<file path="src/rtl/i2c_seq_pkg.sv">
// Shared types and constants for the I2C command sequencer: the command-entry
// layout, the fixed power-up command table and the one-hot state encodings.
package i2c_seq_pkg;

    localparam int MAX_TRANSFER_DEFAULT = 4;
    localparam int NUM_CMDS_DEFAULT     = 6;
    localparam int LEN_W                = $clog2(MAX_TRANSFER_DEFAULT + 1);
    localparam int DATA_W               = MAX_TRANSFER_DEFAULT * 8;

    // One I2C transaction: target address, byte counts and bytes to write.
    typedef struct packed {
        logic [6:0]        addr;
        logic [LEN_W-1:0]  wrLen;
        logic [LEN_W-1:0]  rdLen;
        logic [DATA_W-1:0] wrData;
    } cmd_entry_t;

    // Power-up command list, executed in order once per pass.
    localparam cmd_entry_t CMD_TABLE [NUM_CMDS_DEFAULT] = '{
        '{addr: 7'h2D, wrLen: 3'd1, rdLen: 3'd2, wrData: 32'h0000_001C},
        '{addr: 7'h2D, wrLen: 3'd2, rdLen: 3'd0, wrData: 32'h0000_8003},
        '{addr: 7'h48, wrLen: 3'd1, rdLen: 3'd1, wrData: 32'h0000_0005},
        '{addr: 7'h48, wrLen: 3'd3, rdLen: 3'd0, wrData: 32'h0012_3401},
        '{addr: 7'h50, wrLen: 3'd4, rdLen: 3'd0, wrData: 32'hDEAD_BEEF},
        '{addr: 7'h50, wrLen: 3'd1, rdLen: 3'd4, wrData: 32'h0000_0010}
    };

    localparam int STATE_W = 8;
    localparam logic [STATE_W-1:0] S_DELAY     = 8'b0000_0001;
    localparam logic [STATE_W-1:0] S_ISSUE     = 8'b0000_0010;
    localparam logic [STATE_W-1:0] S_WAIT_BUSY = 8'b0000_0100;
    localparam logic [STATE_W-1:0] S_WAIT_DONE = 8'b0000_1000;
    localparam logic [STATE_W-1:0] S_CHECK     = 8'b0001_0000;
    localparam logic [STATE_W-1:0] S_NEXT      = 8'b0010_0000;
    localparam logic [STATE_W-1:0] S_DONE      = 8'b0100_0000;
    localparam logic [STATE_W-1:0] S_ERROR     = 8'b1000_0000;

    // True while a transaction descriptor must be presented to the master.
    function automatic logic isInFlight(input logic [STATE_W-1:0] st);
        return (st & (S_ISSUE | S_WAIT_BUSY | S_WAIT_DONE)) != '0;
    endfunction

endpackage

</file>
<file path="src/rtl/i2c_seq_cmd_rom.sv">
// Combinational lookup of one command-table entry; indices past the end of
// the table (or past NUM_CMDS) read back as an all-zero entry.
module i2c_seq_cmd_rom
    import i2c_seq_pkg::*;
#(
    parameter int NUM_CMDS = NUM_CMDS_DEFAULT
) (
    input  logic [2:0] index_i,
    output cmd_entry_t entry_o
);

    // Table read with a zero default for unused indices.
    always_comb begin
        entry_o = '0;
        if ((int'(index_i) < NUM_CMDS) && (int'(index_i) < NUM_CMDS_DEFAULT)) begin
            entry_o = CMD_TABLE[index_i];
        end
    end

endmodule

</file>
<file path="src/rtl/i2c_cmd_sequencer.sv">
// Walks the command table after a start-up delay, handing each entry to an
// i2c_master and retrying entries that get no response.
// Optional build macro: I2C_SEQ_REPEAT_EN -- when defined, the table is
// re-run REPEAT_DELAY cycles after each completed pass; otherwise DONE is
// terminal until reset.
module i2c_cmd_sequencer
    import i2c_seq_pkg::*;
#(
    parameter int MAX_TRANSFER  = MAX_TRANSFER_DEFAULT,
    parameter int NUM_CMDS      = NUM_CMDS_DEFAULT,
    parameter int STARTUP_DELAY = 500,
    parameter int RETRY_LIMIT   = 3,
    parameter int BUSY_TIMEOUT  = 255,
    parameter int REPEAT_DELAY  = 100000
) (
    input  logic                               clk_48mhz,
    input  logic                               i2c_rst,
    input  logic                               enable,
    output logic [6:0]                         i2c_address,
    output logic [MAX_TRANSFER*8-1:0]          write_data,
    output logic [$clog2(MAX_TRANSFER+1)-1:0]  write_transfer_length,
    output logic [$clog2(MAX_TRANSFER+1)-1:0]  read_transfer_length,
    output logic                               start,
    input  logic                               busy,
    input  logic                               complete,
    input  logic                               no_response,
    input  logic [MAX_TRANSFER*8-1:0]          read_data,
    output logic [31:0]                        status_data,
    output logic [2:0]                         cmd_index,
    output logic                               seq_done,
    output logic                               seq_error
);

    localparam int XFER_W  = MAX_TRANSFER * 8;
    localparam int LW      = $clog2(MAX_TRANSFER + 1);
    localparam int CNT_A   = (STARTUP_DELAY > BUSY_TIMEOUT) ? STARTUP_DELAY : BUSY_TIMEOUT;
    localparam int CNT_MAX = (CNT_A > REPEAT_DELAY) ? CNT_A : REPEAT_DELAY;
    localparam int CNT_W   = $clog2(CNT_MAX + 1);
    localparam int RETRY_W = (RETRY_LIMIT < 1) ? 1 : $clog2(RETRY_LIMIT + 1);

    logic [STATE_W-1:0] state_q, state_d;
    logic [CNT_W-1:0]   delayCnt_q, delayCnt_d;
    logic               start_q, start_d;
    logic [2:0]         cmdIdx_q, cmdIdx_d;
    logic [RETRY_W-1:0] retry_q, retry_d;
    logic [31:0]        status_q, status_d;
    logic               done_q, done_d;
    logic               error_q, error_d;
    logic               timedOut_q, timedOut_d;
    cmd_entry_t         romEntry;

    i2c_seq_cmd_rom #(
        .NUM_CMDS (NUM_CMDS)
    ) u_cmd_rom (
        .index_i (cmdIdx_q),
        .entry_o (romEntry)
    );

    // Next-state logic; one counter is shared by start-up delay, busy timeout and repeat delay.
    always_comb begin
        state_d    = state_q;
        delayCnt_d = delayCnt_q;
        start_d    = start_q;
        cmdIdx_d   = cmdIdx_q;
        retry_d    = retry_q;
        status_d   = status_q;
        done_d     = done_q;
        error_d    = error_q;
        timedOut_d = timedOut_q;
        case (state_q)
            S_DELAY: begin
                if (!enable) begin
                    delayCnt_d = CNT_W'(STARTUP_DELAY);
                end else if (delayCnt_q == '0) begin
                    state_d = S_ISSUE;
                end else begin
                    delayCnt_d = delayCnt_q - CNT_W'(1);
                end
            end
            S_ISSUE: begin
                start_d    = 1'b1;
                timedOut_d = 1'b0;
                delayCnt_d = CNT_W'(BUSY_TIMEOUT - 1);
                state_d    = S_WAIT_BUSY;
            end
            S_WAIT_BUSY: begin
                if (busy) begin
                    start_d = 1'b0;
                    state_d = S_WAIT_DONE;
                end else if (delayCnt_q == '0) begin
                    start_d    = 1'b0;
                    timedOut_d = 1'b1;
                    state_d    = S_CHECK;
                end else begin
                    delayCnt_d = delayCnt_q - CNT_W'(1);
                end
            end
            S_WAIT_DONE: begin
                if (!busy) begin
                    state_d = S_CHECK;
                end
            end
            S_CHECK: begin
                // Anything other than a clean completion (including no status at all) counts as a failed attempt.
                if (!timedOut_q && complete && !no_response) begin
                    if (romEntry.rdLen != '0) begin
                        status_d = 32'(read_data);
                    end
                    retry_d = '0;
                    state_d = S_NEXT;
                end else if (retry_q < RETRY_W'(RETRY_LIMIT)) begin
                    retry_d = retry_q + RETRY_W'(1);
                    state_d = S_ISSUE;
                end else begin
                    error_d = 1'b1;
                    state_d = S_ERROR;
                end
            end
            S_NEXT: begin
                if (cmdIdx_q == 3'(NUM_CMDS - 1)) begin
                    done_d     = 1'b1;
                    delayCnt_d = CNT_W'(REPEAT_DELAY - 1);
                    state_d    = S_DONE;
                end else begin
                    cmdIdx_d = cmdIdx_q + 3'd1;
                    state_d  = S_ISSUE;
                end
            end
            S_DONE: begin
`ifdef I2C_SEQ_REPEAT_EN
                if (delayCnt_q == '0) begin
                    done_d   = 1'b0;
                    cmdIdx_d = '0;
                    retry_d  = '0;
                    state_d  = S_ISSUE;
                end else begin
                    delayCnt_d = delayCnt_q - CNT_W'(1);
                end
`else
                state_d = S_DONE;
`endif
            end
            S_ERROR: begin
                state_d = S_ERROR;
            end
            default: begin
                error_d = 1'b1;
                start_d = 1'b0;
                state_d = S_ERROR;
            end
        endcase
    end

    // State registers with asynchronous return to the start-up delay.
    always_ff @(posedge clk_48mhz or posedge i2c_rst) begin
        if (i2c_rst) begin
            state_q    <= S_DELAY;
            delayCnt_q <= CNT_W'(STARTUP_DELAY);
            start_q    <= 1'b0;
            cmdIdx_q   <= '0;
            retry_q    <= '0;
            status_q   <= '0;
            done_q     <= 1'b0;
            error_q    <= 1'b0;
            timedOut_q <= 1'b0;
        end else begin
            state_q    <= state_d;
            delayCnt_q <= delayCnt_d;
            start_q    <= start_d;
            cmdIdx_q   <= cmdIdx_d;
            retry_q    <= retry_d;
            status_q   <= status_d;
            done_q     <= done_d;
            error_q    <= error_d;
            timedOut_q <= timedOut_d;
        end
    end

    // Descriptor is the current table entry while a transaction is open, zero otherwise.
    always_comb begin
        i2c_address           = '0;
        write_data            = '0;
        write_transfer_length = '0;
        read_transfer_length  = '0;
        if (isInFlight(state_q)) begin
            i2c_address           = romEntry.addr;
            write_data            = XFER_W'(romEntry.wrData);
            write_transfer_length = LW'(romEntry.wrLen);
            read_transfer_length  = LW'(romEntry.rdLen);
        end
    end

    assign start       = start_q;
    assign cmd_index   = cmdIdx_q;
    assign status_data = status_q;
    assign seq_done    = done_q;
    assign seq_error   = error_q;

endmodule

</file>
<file path="config.mk">
export PLATFORM = asap7
export DESIGN_NAME = i2c_cmd_sequencer
export DESIGN_NICKNAME = d
export VERILOG_FILES = /design/src/rtl/i2c_seq_pkg.sv /design/src/rtl/i2c_seq_cmd_rom.sv /design/src/rtl/i2c_cmd_sequencer.sv
export SDC_FILE = /design/constraint.sdc
export NUM_CORES = 1
export LEC_CHECK = 0
export ABC_CLOCK_PERIOD_IN_PS = 554
export BUFFER_PORTS_ARGS = -buffer_cell BUFx4_ASAP7_75t_R
export CORE_MARGIN = 0.75
export CORE_UTILIZATION = 26
export CORNER = BC
export DETAILED_ROUTE_END_ITERATION = 10
export MAX_ROUTING_LAYER = M5
export PLACE_DENSITY_LB_ADDON = 0.25
export SLEW_MARGIN = 20
export SYNTH_ARGS = -nofsm -noshare
export SYNTH_HDL_FRONTEND = slang
export SYNTH_SLANG_ARGS = --single-unit
</file>
<file path="constraint.sdc">
# times in ps, capacitances in fF
create_clock -name clk_48mhz -period 554 [get_ports clk_48mhz]
set_clock_uncertainty 15 [all_clocks]
set_input_delay 110.8 -clock clk_48mhz [delete_from_list [all_inputs] [get_ports clk_48mhz]]
set_output_delay 110.8 -clock clk_48mhz [all_outputs]
set_load 0.5 [all_outputs]
</file>
Word-level counts from Yosys, hierarchy flattened
Memory sizes are Yosys's and may differ from the RTL's.
Cells that the tools add are included.

storage, ports and cells
  register bits = 66
  bits in read-only memories = 360
  bits of input ports = 38
  word-level logic and storage cells = 91
  memories = 1

cells by class
  $add $sub $neg = 3
  order comparisons = 3
  eq/ne operators = 18
  muxes and demuxes = 32
  bitwise gates (word level) = 4
  reduce and logical (&&, ||, !) cells = 21

memory list
  memory           depth  width  rd ports  clocked after Yosys merged registers in  write ports  RTL line               RTL
  (no name shown)  8      45     1         0                                        0            i2c_seq_cmd_rom.sv:16  entry_o = CMD_TABLE[index_i];

operators by type and width
  cell                   count
  $mux 45                3
  $mux 17                4
  $pmux 17 s4            1
  $mux 8                 7
  $pmux 8 s7             1
  $mux 32                1
  $logic_not 17->1       1
  $sub 17x1->17 const B  1
  $ne 2x2->1 const B     8
  $mux 7                 2
  $reduce_and 3->1       4
  $eq 8x1->1 const B     1
  $eq 8x2->1 const B     1
  $eq 8x3->1 const B     1
  $eq 8x4->1 const B     1
  $eq 8x5->1 const B     1
  $eq 8x6->1 const B     1
  $eq 8x7->1 const B     1
  $eq 8x8->1 const B     1
  $reduce_and 2->1       4
  $reduce_bool 8->1      1
  $reduce_or 7->1        1
  $mux 1                 6
  $mux 3                 2
  19 further kinds       26

Logic depth before layout (Yosys ltp)
Gate-level depths: netlist (run 1).

  depth after elaboration = 7
  depth in mapped cells = 10

By module
A second synthesis (run 1) with hierarchy kept.

second synthesis, totals
  cell total of the unflattened synthesis = 458
  area total of the unflattened synthesis = 59.632 um^2

by module, submodules not included
  module             instances  cells each  area each (um^2)  seq. area each (um^2)
  i2c_cmd_sequencer  1          404         54.690            25.019
  i2c_seq_cmd_rom    1          54          4.943             0.000

Least setup slack after synthesis (run 1)
No wires, ideal clock.

  path type = flip-flop to output port
  start = reg state_q[2]
  end = out write_data[12]
  arrival time = 174.7 ps
  required time = 428.2 ps
  path slack = 253.5 ps
  cell stages (with the launch flop) = 8
  path buffers = 2
  path through = DFFASRHQNx1 BUFx2 INVx1 OR3x1 AND3x1 AND2x2 AO21x1 BUFx2

on the way
  cells in the longest elaborated chain, start to end = 2

RTL lines
  what                      RTL line                  RTL
  start: declaration        i2c_cmd_sequencer.sv:41   logic [STATE_W-1:0] state_q, state_d;
  start signal: assignment  i2c_cmd_sequencer.sv:167  state_q <= state_d;
  $reduce_bool 8->1         i2c_seq_pkg.sv:40         return (st & (S_ISSUE | S_WAIT_BUSY | S_WAIT_DONE)) != '0;
  $mux 32                   i2c_cmd_sequencer.sv:185  if (isInFlight(state_q)) begin
  end: declaration          i2c_cmd_sequencer.sv:20   output logic [MAX_TRANSFER*8-1:0] write_data,

No other way between the ends.

Final worst setup path (run 1)
  start = reg state_q[3]
  end = out write_data[10]

Same word-level chain as after synthesis.

==> impl_metrics.env, run 1 <==
export IMPL_clock_latency_ps=48
export IMPL_maxCapViolCount=0
export IMPL_crit_type="reg -> out"
export IMPL_seq_area_frac_synth_pct=43.7
export IMPL_yosys_most_used_dff="DFFASRHQNx1"
export IMPL_rows=54
export IMPL_crit_path_start_kind="flop"
export IMPL_dp_hpwl_um=937
export IMPL_cp_required_ps=428
export IMPL_fin_ws_ps=154
export IMPL_period_share_pct=72.3
export IMPL_hp_class="reg -> reg"
export IMPL_synth_cells=433
export IMPL_grt_pass1_wl_mm=2.00
export IMPL_synth_common_cells="INVx1 (68), DFFASRHQNx1 (66), OA21x2 (52)"
export IMPL_die_w_um=16.3
export IMPL_clock_fmax_mhz=2500
export IMPL_max_slew_margin_pct=27.5
export IMPL_crit_chain="INVx1 > OR3x1 > AND3x1 > AND2x2 > AO21x1 > BUFx4"
export IMPL_port_buffers=114
export IMPL_cts_resized=0
export IMPL_synthXorXnorAreaFrac_pct=1.68
export IMPL_tightest_slew_ps=232
export IMPL_dr_first_iter_drc_count=106
export IMPL_end_kind="primary output"
export IMPL_root_buffer="BUFx4"
export IMPL_routed_wl_m3_um=561
export IMPL_ctsHoldBuffers=0
export IMPL_cts_max_level=3
export IMPL_syn_area_per_cell_um2=0.132
export IMPL_drt_vias_per_instance=6.21
export IMPL_cp_max_fo=18
export IMPL_ys_ff_latch=66
export IMPL_cts_path_max_buffers=2
export IMPL_die_area_um2=267
export IMPL_irDropWorstVdd_v=0.000980
export IMPL_post_route_drc_count=0
export IMPL_cpPeakStageDelay_ps=64
export IMPL_grt_ovfl_total=0
export IMPL_stdcell_count=690
export IMPL_ios=121
export IMPL_status="finished clean"
export IMPL_core_region_area_um2=216
export IMPL_avgRoutedWirePerCell_um=1.85
export IMPL_wl_mm=1.28
export IMPL_grt_pass1_vias=3939
export IMPL_setup_viol=0
export IMPL_power_density_nw_per_um2=3820
export IMPL_netlist_area_um2=57.2
export IMPL_synth_cell_types=35
export IMPL_rsz0062_at_grt="false"
export IMPL_place_inst=675
export IMPL_m4_usage_pct=2.07
export IMPL_synth_compound_area_share_pct=20.0
export IMPL_yosys_area_share_adder_pct=0
export IMPL_dr_total_vias=4286
export IMPL_setup_tns_ps=0
export IMPL_pre_cts_slack_ps=203
export IMPL_use_m3_pct=10.2
export IMPL_m2Wirelength_um=542
export IMPL_critPathSlowestCell="DFFASRHQNx1"
export IMPL_cts_tree="done"
export IMPL_grt_max_degree=67
export IMPL_track_usage_pct=7.63
export IMPL_use_m2_pct=14.7
export IMPL_final_antenna_net_count=0
export IMPL_antenna_cells=0
export IMPL_area_delta_synth_final_pct=26.8
export IMPL_cp_arrival_ps=274
export IMPL_ys_warnings_count=1
export IMPL_die_height_um=16.3
export IMPL_grt_busiest_layer="M2"
export IMPL_synth_comb_area_leader="simple AND/OR/NAND/NOR gates"
export IMPL_clkSinkCount=66
export IMPL_slew_violations=0
export IMPL_start_util_pct=26.5
export IMPL_synthArstFlopShare_pct=100
export IMPL_leakage_uw=0.0481
export IMPL_synth_simple_area_share_pct=22.3
export IMPL_yosys_area_top_type="DFFASRHQNx1"
export IMPL_cts_setup_buffers=0
export IMPL_synth_most_common_cell="INVx1"
export IMPL_dr_pass1_iters=3
export IMPL_nNetsFinal=616
export IMPL_drive_above_1_share_pct=36.9
export IMPL_synth_top_area_share_pct=43.7
export IMPL_gp_congestion=0.599
export IMPL_hold_viol=0
export IMPL_ys_top_cells_by_area="DFFASRHQNx1 (44%), OA21x2 (9.3%), NAND2x1 (7.3%)"
export IMPL_dr_wl_m4_um=109
export IMPL_fin_crit_ps=400
export IMPL_cts_made_buffers=9
export IMPL_clk_pin_slew_worst_paths_ps=18
==> worst max-delay path, delay by kind of cell, from the launching register on <==
family / cells / cell delay, ps
flops: 1 / 64
compound gates: 1 / 24
simple gates: 3 / 98
buf+inv: 2 / 36
==> stage by stage <==
stage               hold WS (ps)  instance area [um^2]  total power (uW)  util [%]
finish                      22.4                  72.5               277      33.6
global placement            22.7                  71.1               164      33.0
global route                24.2                  72.5               288      33.6
floorplan                   20.9                  60.3               153         -
detailed placement          22.6                  71.1               163      33.0
CTS                         22.8                  72.5               280      33.6
==> final cells by class <==
cell class,instances,area [um^2]
clock inverter,6,0.525
fill,1042,143
tap,108,3.15
tie,72,3.15
inverter,68,2.99
multi-input combinational,247,25.2
clock buffer,9,0.919
timing repair buffer,114,11.6
sequential,66,25.0
==> metal layers <==
layer / share of wire, % / vias to the layer above
M1: - / 1635
M5: 4.9 / 0
M2: 43 / 2321
M6: 0 / 0
M4: 8.5 / 76
M3: 44 / 254
M7: 0 / -
==> sequential cells by signal, indices dropped and copies added, names as in the netlist <==
name,count
seq_error,1
start,1
timedOut_q,1
status_data,32
delayCnt_q,17
seq_done,1
cmd_index,3
retry_q,2
state_q,8
==> final timing paths <==
check	start	to	slack, ps	cells past startpoint
setup / recovery	state_q[3]	write_data[10]	154	6
hold / removal	seq_error	seq_error	22	1
setup reg to reg	cmd_index[1]	status_data[8]	197	6
hold reg to reg	seq_error	seq_error	22	1
max in group asynchronous	i2c_rst	delayCnt_q[2]	337	2
min in group asynchronous	i2c_rst	status_data[22]	104	2
==> placed cells by master, fill, tap and decap left out <==
cell type and n:
OAI21x1 10, AND5x1 7, TIEHIx1 66, OR3x1 9, OA21x2 52, INVx4 2, AOI21x1 6, OA211x2 5
OR5x1 6, INVx5 2, AO221x1 1, OR3x2 1, AND3x1 20, BUFx4 123, INVx2 1, DFFASRHQNx1 66
AO32x1 4, XOR2x2 3, AND4x1 12, XNOR2x2 3, AND4x2 2, AO21x1 20, NAND2x1 48, TIELOx1 6
OR4x1 3, INVx3 2, AND5x2 1, AO211x2 1, NAND3x1 1, OR2x2 1, AOI22x1 1, INVx1 67
AO22x1 2, NOR2x1 8, AND2x2 16, AOI211x1 3, OAI22x1 1
==> power by group <==
part           internal, uW  switching (uW)  leakage (uW)
sequential              138               0       0.00805
combinational          9.43            12.1        0.0390
clock                  45.7            72.2       0.00108
==> logic make-up after synthesis <==
group                  after synthesis
AO/OA/AOI/OAI                      106
other                                2
XOR/XNOR                             6
AND/OR/NAND/NOR                    135
buffers and inverters              118
flip-flops                          66
Note: power is estimated with default switching activity, not from simulation.
==> inputs of run 2 (changes only) <==
Settings changed: ABC_CLOCK_PERIOD_IN_PS 554 to 335.
Clock period 554 ps to 335 ps, I/O delays scaled along.
==> impl_metrics.env, run 2 (synthesis results as in run 1) <==
export IMPL_largest_reg_flops=32
export IMPL_setup_tns_ps=0
export IMPL_cpPeakStageDelay_ps=58
export IMPL_power_density_nw_per_um2=6750
export IMPL_period_share_pct=95.2
export IMPL_leakage_uw=0.0508
export IMPL_cp_required_ps=253
export IMPL_crit_path_start_kind="flop"
export IMPL_dp_hpwl_um=976
export IMPL_final_antenna_net_count=0
export IMPL_drt_vias_per_instance=6.26
export IMPL_dr_total_vias=4412
export IMPL_dr_pass1_iters=4
export IMPL_core_region_area_um2=216
export IMPL_critPathSlowestCell="DFFASRHQNx1"
export IMPL_root_buffer="BUFx4"
export IMPL_layout_common_cells="BUFx4 (123), INVx1 (67), DFFASRHQNx1 (66), TIEHIx1 (66), OA21x2 (52)"
export IMPL_rows=54
export IMPL_ios=121
export IMPL_tightest_slew_ps=89.2
export IMPL_cp_max_fo=18
export IMPL_end_kind="primary output"
export IMPL_rsz0062_at_grt="false"
export IMPL_slew_violations=0
export IMPL_clock_latency_ps=47
export IMPL_cts_made_buffers=9
export IMPL_register_area_um2=25.0
export IMPL_maxCapViolCount=0
export IMPL_clock_fmax_mhz=3130
export IMPL_dr_first_iter_drc_count=85
export IMPL_crit_type="reg -> out"
export IMPL_grt_ovfl_total=0
export IMPL_p_total_uw=502
export IMPL_ctsHoldBuffers=0
export IMPL_drive_above_1_share_pct=38.5
export IMPL_start_util_pct=26.5
export IMPL_die_area_um2=267
export IMPL_cp_arrival_ps=237
export IMPL_wl_mm=1.28
export IMPL_cts_tree="done"
export IMPL_gp_congestion=0.672
export IMPL_cts_resized=0
export IMPL_hp_class="in -> async"
export IMPL_port_buffers=114
export IMPL_clk_pin_slew_worst_paths_ps=17
export IMPL_multi_input_area_um2=25.2
export IMPL_nNetsFinal=631
export IMPL_post_route_drc_count=0
export IMPL_irDropWorstVdd_v=0.00211
export IMPL_status="finished clean"
export IMPL_die_height_um=16.3
export IMPL_avgRoutedWirePerCell_um=1.81
export IMPL_final_common_cell="BUFx4"
export IMPL_max_slew_margin_pct=72.1
export IMPL_grt_pass1_vias=3971
export IMPL_hold_viol=0
export IMPL_antenna_cells=0
export IMPL_fillCellCount=1022
export IMPL_clkSinkCount=66
export IMPL_cts_path_max_buffers=2
export IMPL_setup_viol=0
export IMPL_crit_chain="INVx1 > OR3x1 > AND3x1 > AND2x2 > AO21x1 > BUFx4"
export IMPL_track_usage_pct=7.59
export IMPL_cts_max_level=3
export IMPL_die_w_um=16.3
export IMPL_fin_crit_ps=319
export IMPL_area_delta_synth_final_pct=29.9
export IMPL_grt_max_degree=33
export IMPL_grt_pass1_wl_mm=2.01
-- run 2: cell types whose count changed in the layout (fill, tap and decap cells not counted), sizes merged --
cell,delta
BUF,+18
INV,-3
-- run 2: report_power, final --
group	total, uW	switching, uW	internal [uW]	leakage (uW)
sequential	227	0	227	0.00805
combinational	36.0	19.7	16.2	0.0413
clock	238	109	129	0.00153
-- run 2: layer usage --
metal	track usage, %	vias to the layer above	wire, um
M1	-	1665	-
M5	2.33	0	71
M6	-	0	0
M4	1.76	88	121
M7	-	-	0
M3	10.2	311	552
M2	14.6	2348	529
-- run 2: repair_timing --
item,4_1_cts,5_1_grt
setup endpoints to repair,0,3
setup buffers,0,6
endpoints found under the hold margin,0,0
-- run 2: critical path, delay by kind of cell (launching register included) --
family / cells / cell delay (ps)
buf+inv: 2 / 34
simple gates: 3 / 72
compound gates: 1 / 24
flops: 1 / 58
-- run 2: area by class of cell --
class                   instances  area share [%]
multi-input cells             247            33.8
flip-flops and latches         66            33.7
repair buffers                129            17.5
well taps                     108            4.24
tie cells                      72            4.24
inverters                      68            4.02
clock buffers                  12            2.18
clock inverters                 3           0.314
-- run 2: path summary, 6_finish.rpt --
path                                    from             end  slack, ps  cells after the start
min in group clk_48mhz          read_data[4]  status_data[4]         22                      2
worst max-delay path              state_q[1]  write_data[10]         16                      6
worst min-delay path                 i2c_rst      state_q[5]         20                      2
worst max register to register    state_q[3]  delayCnt_q[14]         49                      7
worst min register to register     seq_error       seq_error         23                      1
max in group asynchronous            i2c_rst   delayCnt_q[2]        218                      3
-- run 2: per-stage QoR --
| step | setup WS [ps] | hold WS, ps | instance area (um^2) | utilization [%] | std cells |
|---|---|---|---|---|---|
| after detailed placement | 55.1 | 22.9 | 71.9 | 33.3 | 684 |
| after global routing | 5.02 | 19.0 | 74.3 | 34.4 | 705 |
| after global placement | 57.2 | 22.7 | 71.9 | 33.3 | 684 |
| after floorplan | 71.9 | 20.9 | 60.3 | - | 503 |
| final | 15.9 | 20.3 | 74.3 | 34.4 | 705 |
| after CTS | 5.58 | 21.0 | 73.8 | 34.2 | 699 |
==> inputs of run 3 (changes only) <==
Settings changed: ABC_CLOCK_PERIOD_IN_PS 335 to 360.
Clock period 335 ps to 360 ps, I/O delays scaled along.
==> impl_metrics.env, run 3 (synthesis results as in run 1) <==
export IMPL_status="finished clean"
export IMPL_clock_fmax_mhz=2990
export IMPL_cp_max_fo=18
export IMPL_largest_reg_flops=32
export IMPL_cts_tree="done"
export IMPL_critPathSlowestCell="DFFASRHQNx1"
export IMPL_layout_common_cells="BUFx4 (123), INVx1 (67), DFFASRHQNx1 (66), TIEHIx1 (66), OA21x2 (52)"
export IMPL_fin_ws_ps=25.8
export IMPL_cts_resized=0
export IMPL_stdcell_count=696
export IMPL_cts_path_max_buffers=2
export IMPL_slew_violations=0
export IMPL_period_share_pct=92.8
export IMPL_leakage_uw=0.0496
export IMPL_dr_total_vias=4327
export IMPL_clock_latency_ps=47
export IMPL_setup_tns_ps=0
export IMPL_rows=54
export IMPL_cpLargestDelayFamily="simple AND/OR/NAND/NOR gates"
export IMPL_root_buffer="BUFx4"
export IMPL_setup_viol=0
export IMPL_power_density_nw_per_um2=6390
export IMPL_end_kind="primary output"
export IMPL_rsz0062_at_grt="false"
export IMPL_dr_pass1_iters=4
export IMPL_fin_crit_ps=334
export IMPL_max_slew_margin_pct=62.5
export IMPL_fillCellCount=1052
export IMPL_grt_ovfl_total=0
export IMPL_final_antenna_net_count=0
export IMPL_crit_chain="INVx1 > OR3x1 > AND3x1 > AND2x2 > AO21x1 > BUFx4"
export IMPL_gp_congestion=0.630
export IMPL_track_usage_pct=7.64
export IMPL_crit_type="reg -> out"
export IMPL_post_route_drc_count=0
export IMPL_critPathBufInv=2
export IMPL_final_common_cell="BUFx4"
export IMPL_grt_pass1_vias=3906
export IMPL_port_buffers=114
export IMPL_hold_viol=0
export IMPL_grt_pass1_wl_mm=2.01
export IMPL_cts_made_buffers=9
export IMPL_ctsHoldBuffers=0
export IMPL_irDropWorstVdd_v=0.00212
export IMPL_cp_required_ps=273
export IMPL_routed_wl_m3_um=555
export IMPL_crit_path_start_kind="flop"
export IMPL_area_delta_synth_final_pct=28.7
export IMPL_clkSinkCount=66
export IMPL_die_area_um2=267
export IMPL_antenna_cells=0
export IMPL_core_region_area_um2=216
export IMPL_ios=121
export IMPL_maxCapViolCount=0
export IMPL_dp_hpwl_um=972
export IMPL_nNetsFinal=622
export IMPL_drt_vias_per_instance=6.22
export IMPL_timing_hold_ws_ps=22.6
export IMPL_start_util_pct=26.5
export IMPL_cpPeakStageDelay_ps=62
export IMPL_pre_cts_slack_ps=69.6
export IMPL_drive_above_1_share_pct=37.6
export IMPL_m2Wirelength_um=541
export IMPL_grt_max_degree=34
export IMPL_hp_class="reg -> reg"
export IMPL_clk_pin_slew_worst_paths_ps=17
export IMPL_die_height_um=16.3
export IMPL_place_inst=681
export IMPL_cts_max_level=3
export IMPL_dr_first_iter_drc_count=99
export IMPL_dr_wl_m4_um=130
export IMPL_tightest_slew_ps=120
export IMPL_wl_mm=1.29
export IMPL_avgRoutedWirePerCell_um=1.85
export IMPL_cts_setup_buffers=0
export IMPL_die_w_um=16.3
export IMPL_cp_arrival_ps=247
run 3: report_power, final:
group	internal (uW)	switching, uW	leakage [uW]	total [uW]
logic	15.1	18.4	0.0400	33.6
registers	212	0	0.00805	212
clock network	120	105	0.00153	225
run 3: layer usage:
layer | track usage [%] | up-vias | part of all wire, %
M7 | - | - | 0
M6 | - | 0 | 0
M5 | 1.67 | 0 | 4.6
M4 | 2.04 | 84 | 10
M3 | 10.6 | 302 | 43
M2 | 14.7 | 2294 | 42
M1 | - | 1647 | -
run 3: final cells by class:
class / instances / area, um^2 / area share [%]
multi-input cells: 247 / 25.2 / 34.2
flip-flops and latches: 66 / 25.0 / 34.0
repair buffers: 120 / 12.3 / 16.7
well taps: 108 / 3.15 / 4.28
tie cells: 72 / 3.15 / 4.28
inverters: 68 / 2.99 / 4.06
clock buffers: 12 / 1.62 / 2.20
clock inverters: 3 / 0.233 / 0.317
run 3: worst reg2reg max path, stage delays in order, from the launching register on:
cell and delay [ps]:
DFFASRHQNx1 66, AND4x1 34, AND4x1 45, OR2x2 30, OA21x2 40, AND5x1 41
AO21x1 13
run 3: through the flow:
step	instance area (um^2)	power [uW]	utilization, %
floorplan	60.3	236	-
global route	73.6	487	34.1
global placement	71.7	251	33.3
finish	73.6	470	34.1
CTS	73.6	475	34.1
detailed placement	71.7	251	33.3
run 3: worst paths after layout:
| check | slack (ps) | start | to | depth (start not counted) |
|---|---|---|---|---|
| max in group asynchronous | 220 | i2c_rst | status_data[15] | 3 |
| max reg2reg | 63 | state_q[4] | delayCnt_q[14] | 6 |
| min in group asynchronous | 36 | i2c_rst | status_data[22] | 2 |
| min | 23 | seq_error | seq_error | 1 |
| max | 26 | state_q[2] | write_data[13] | 6 |
| min reg2reg | 23 | seq_error | seq_error | 1 |
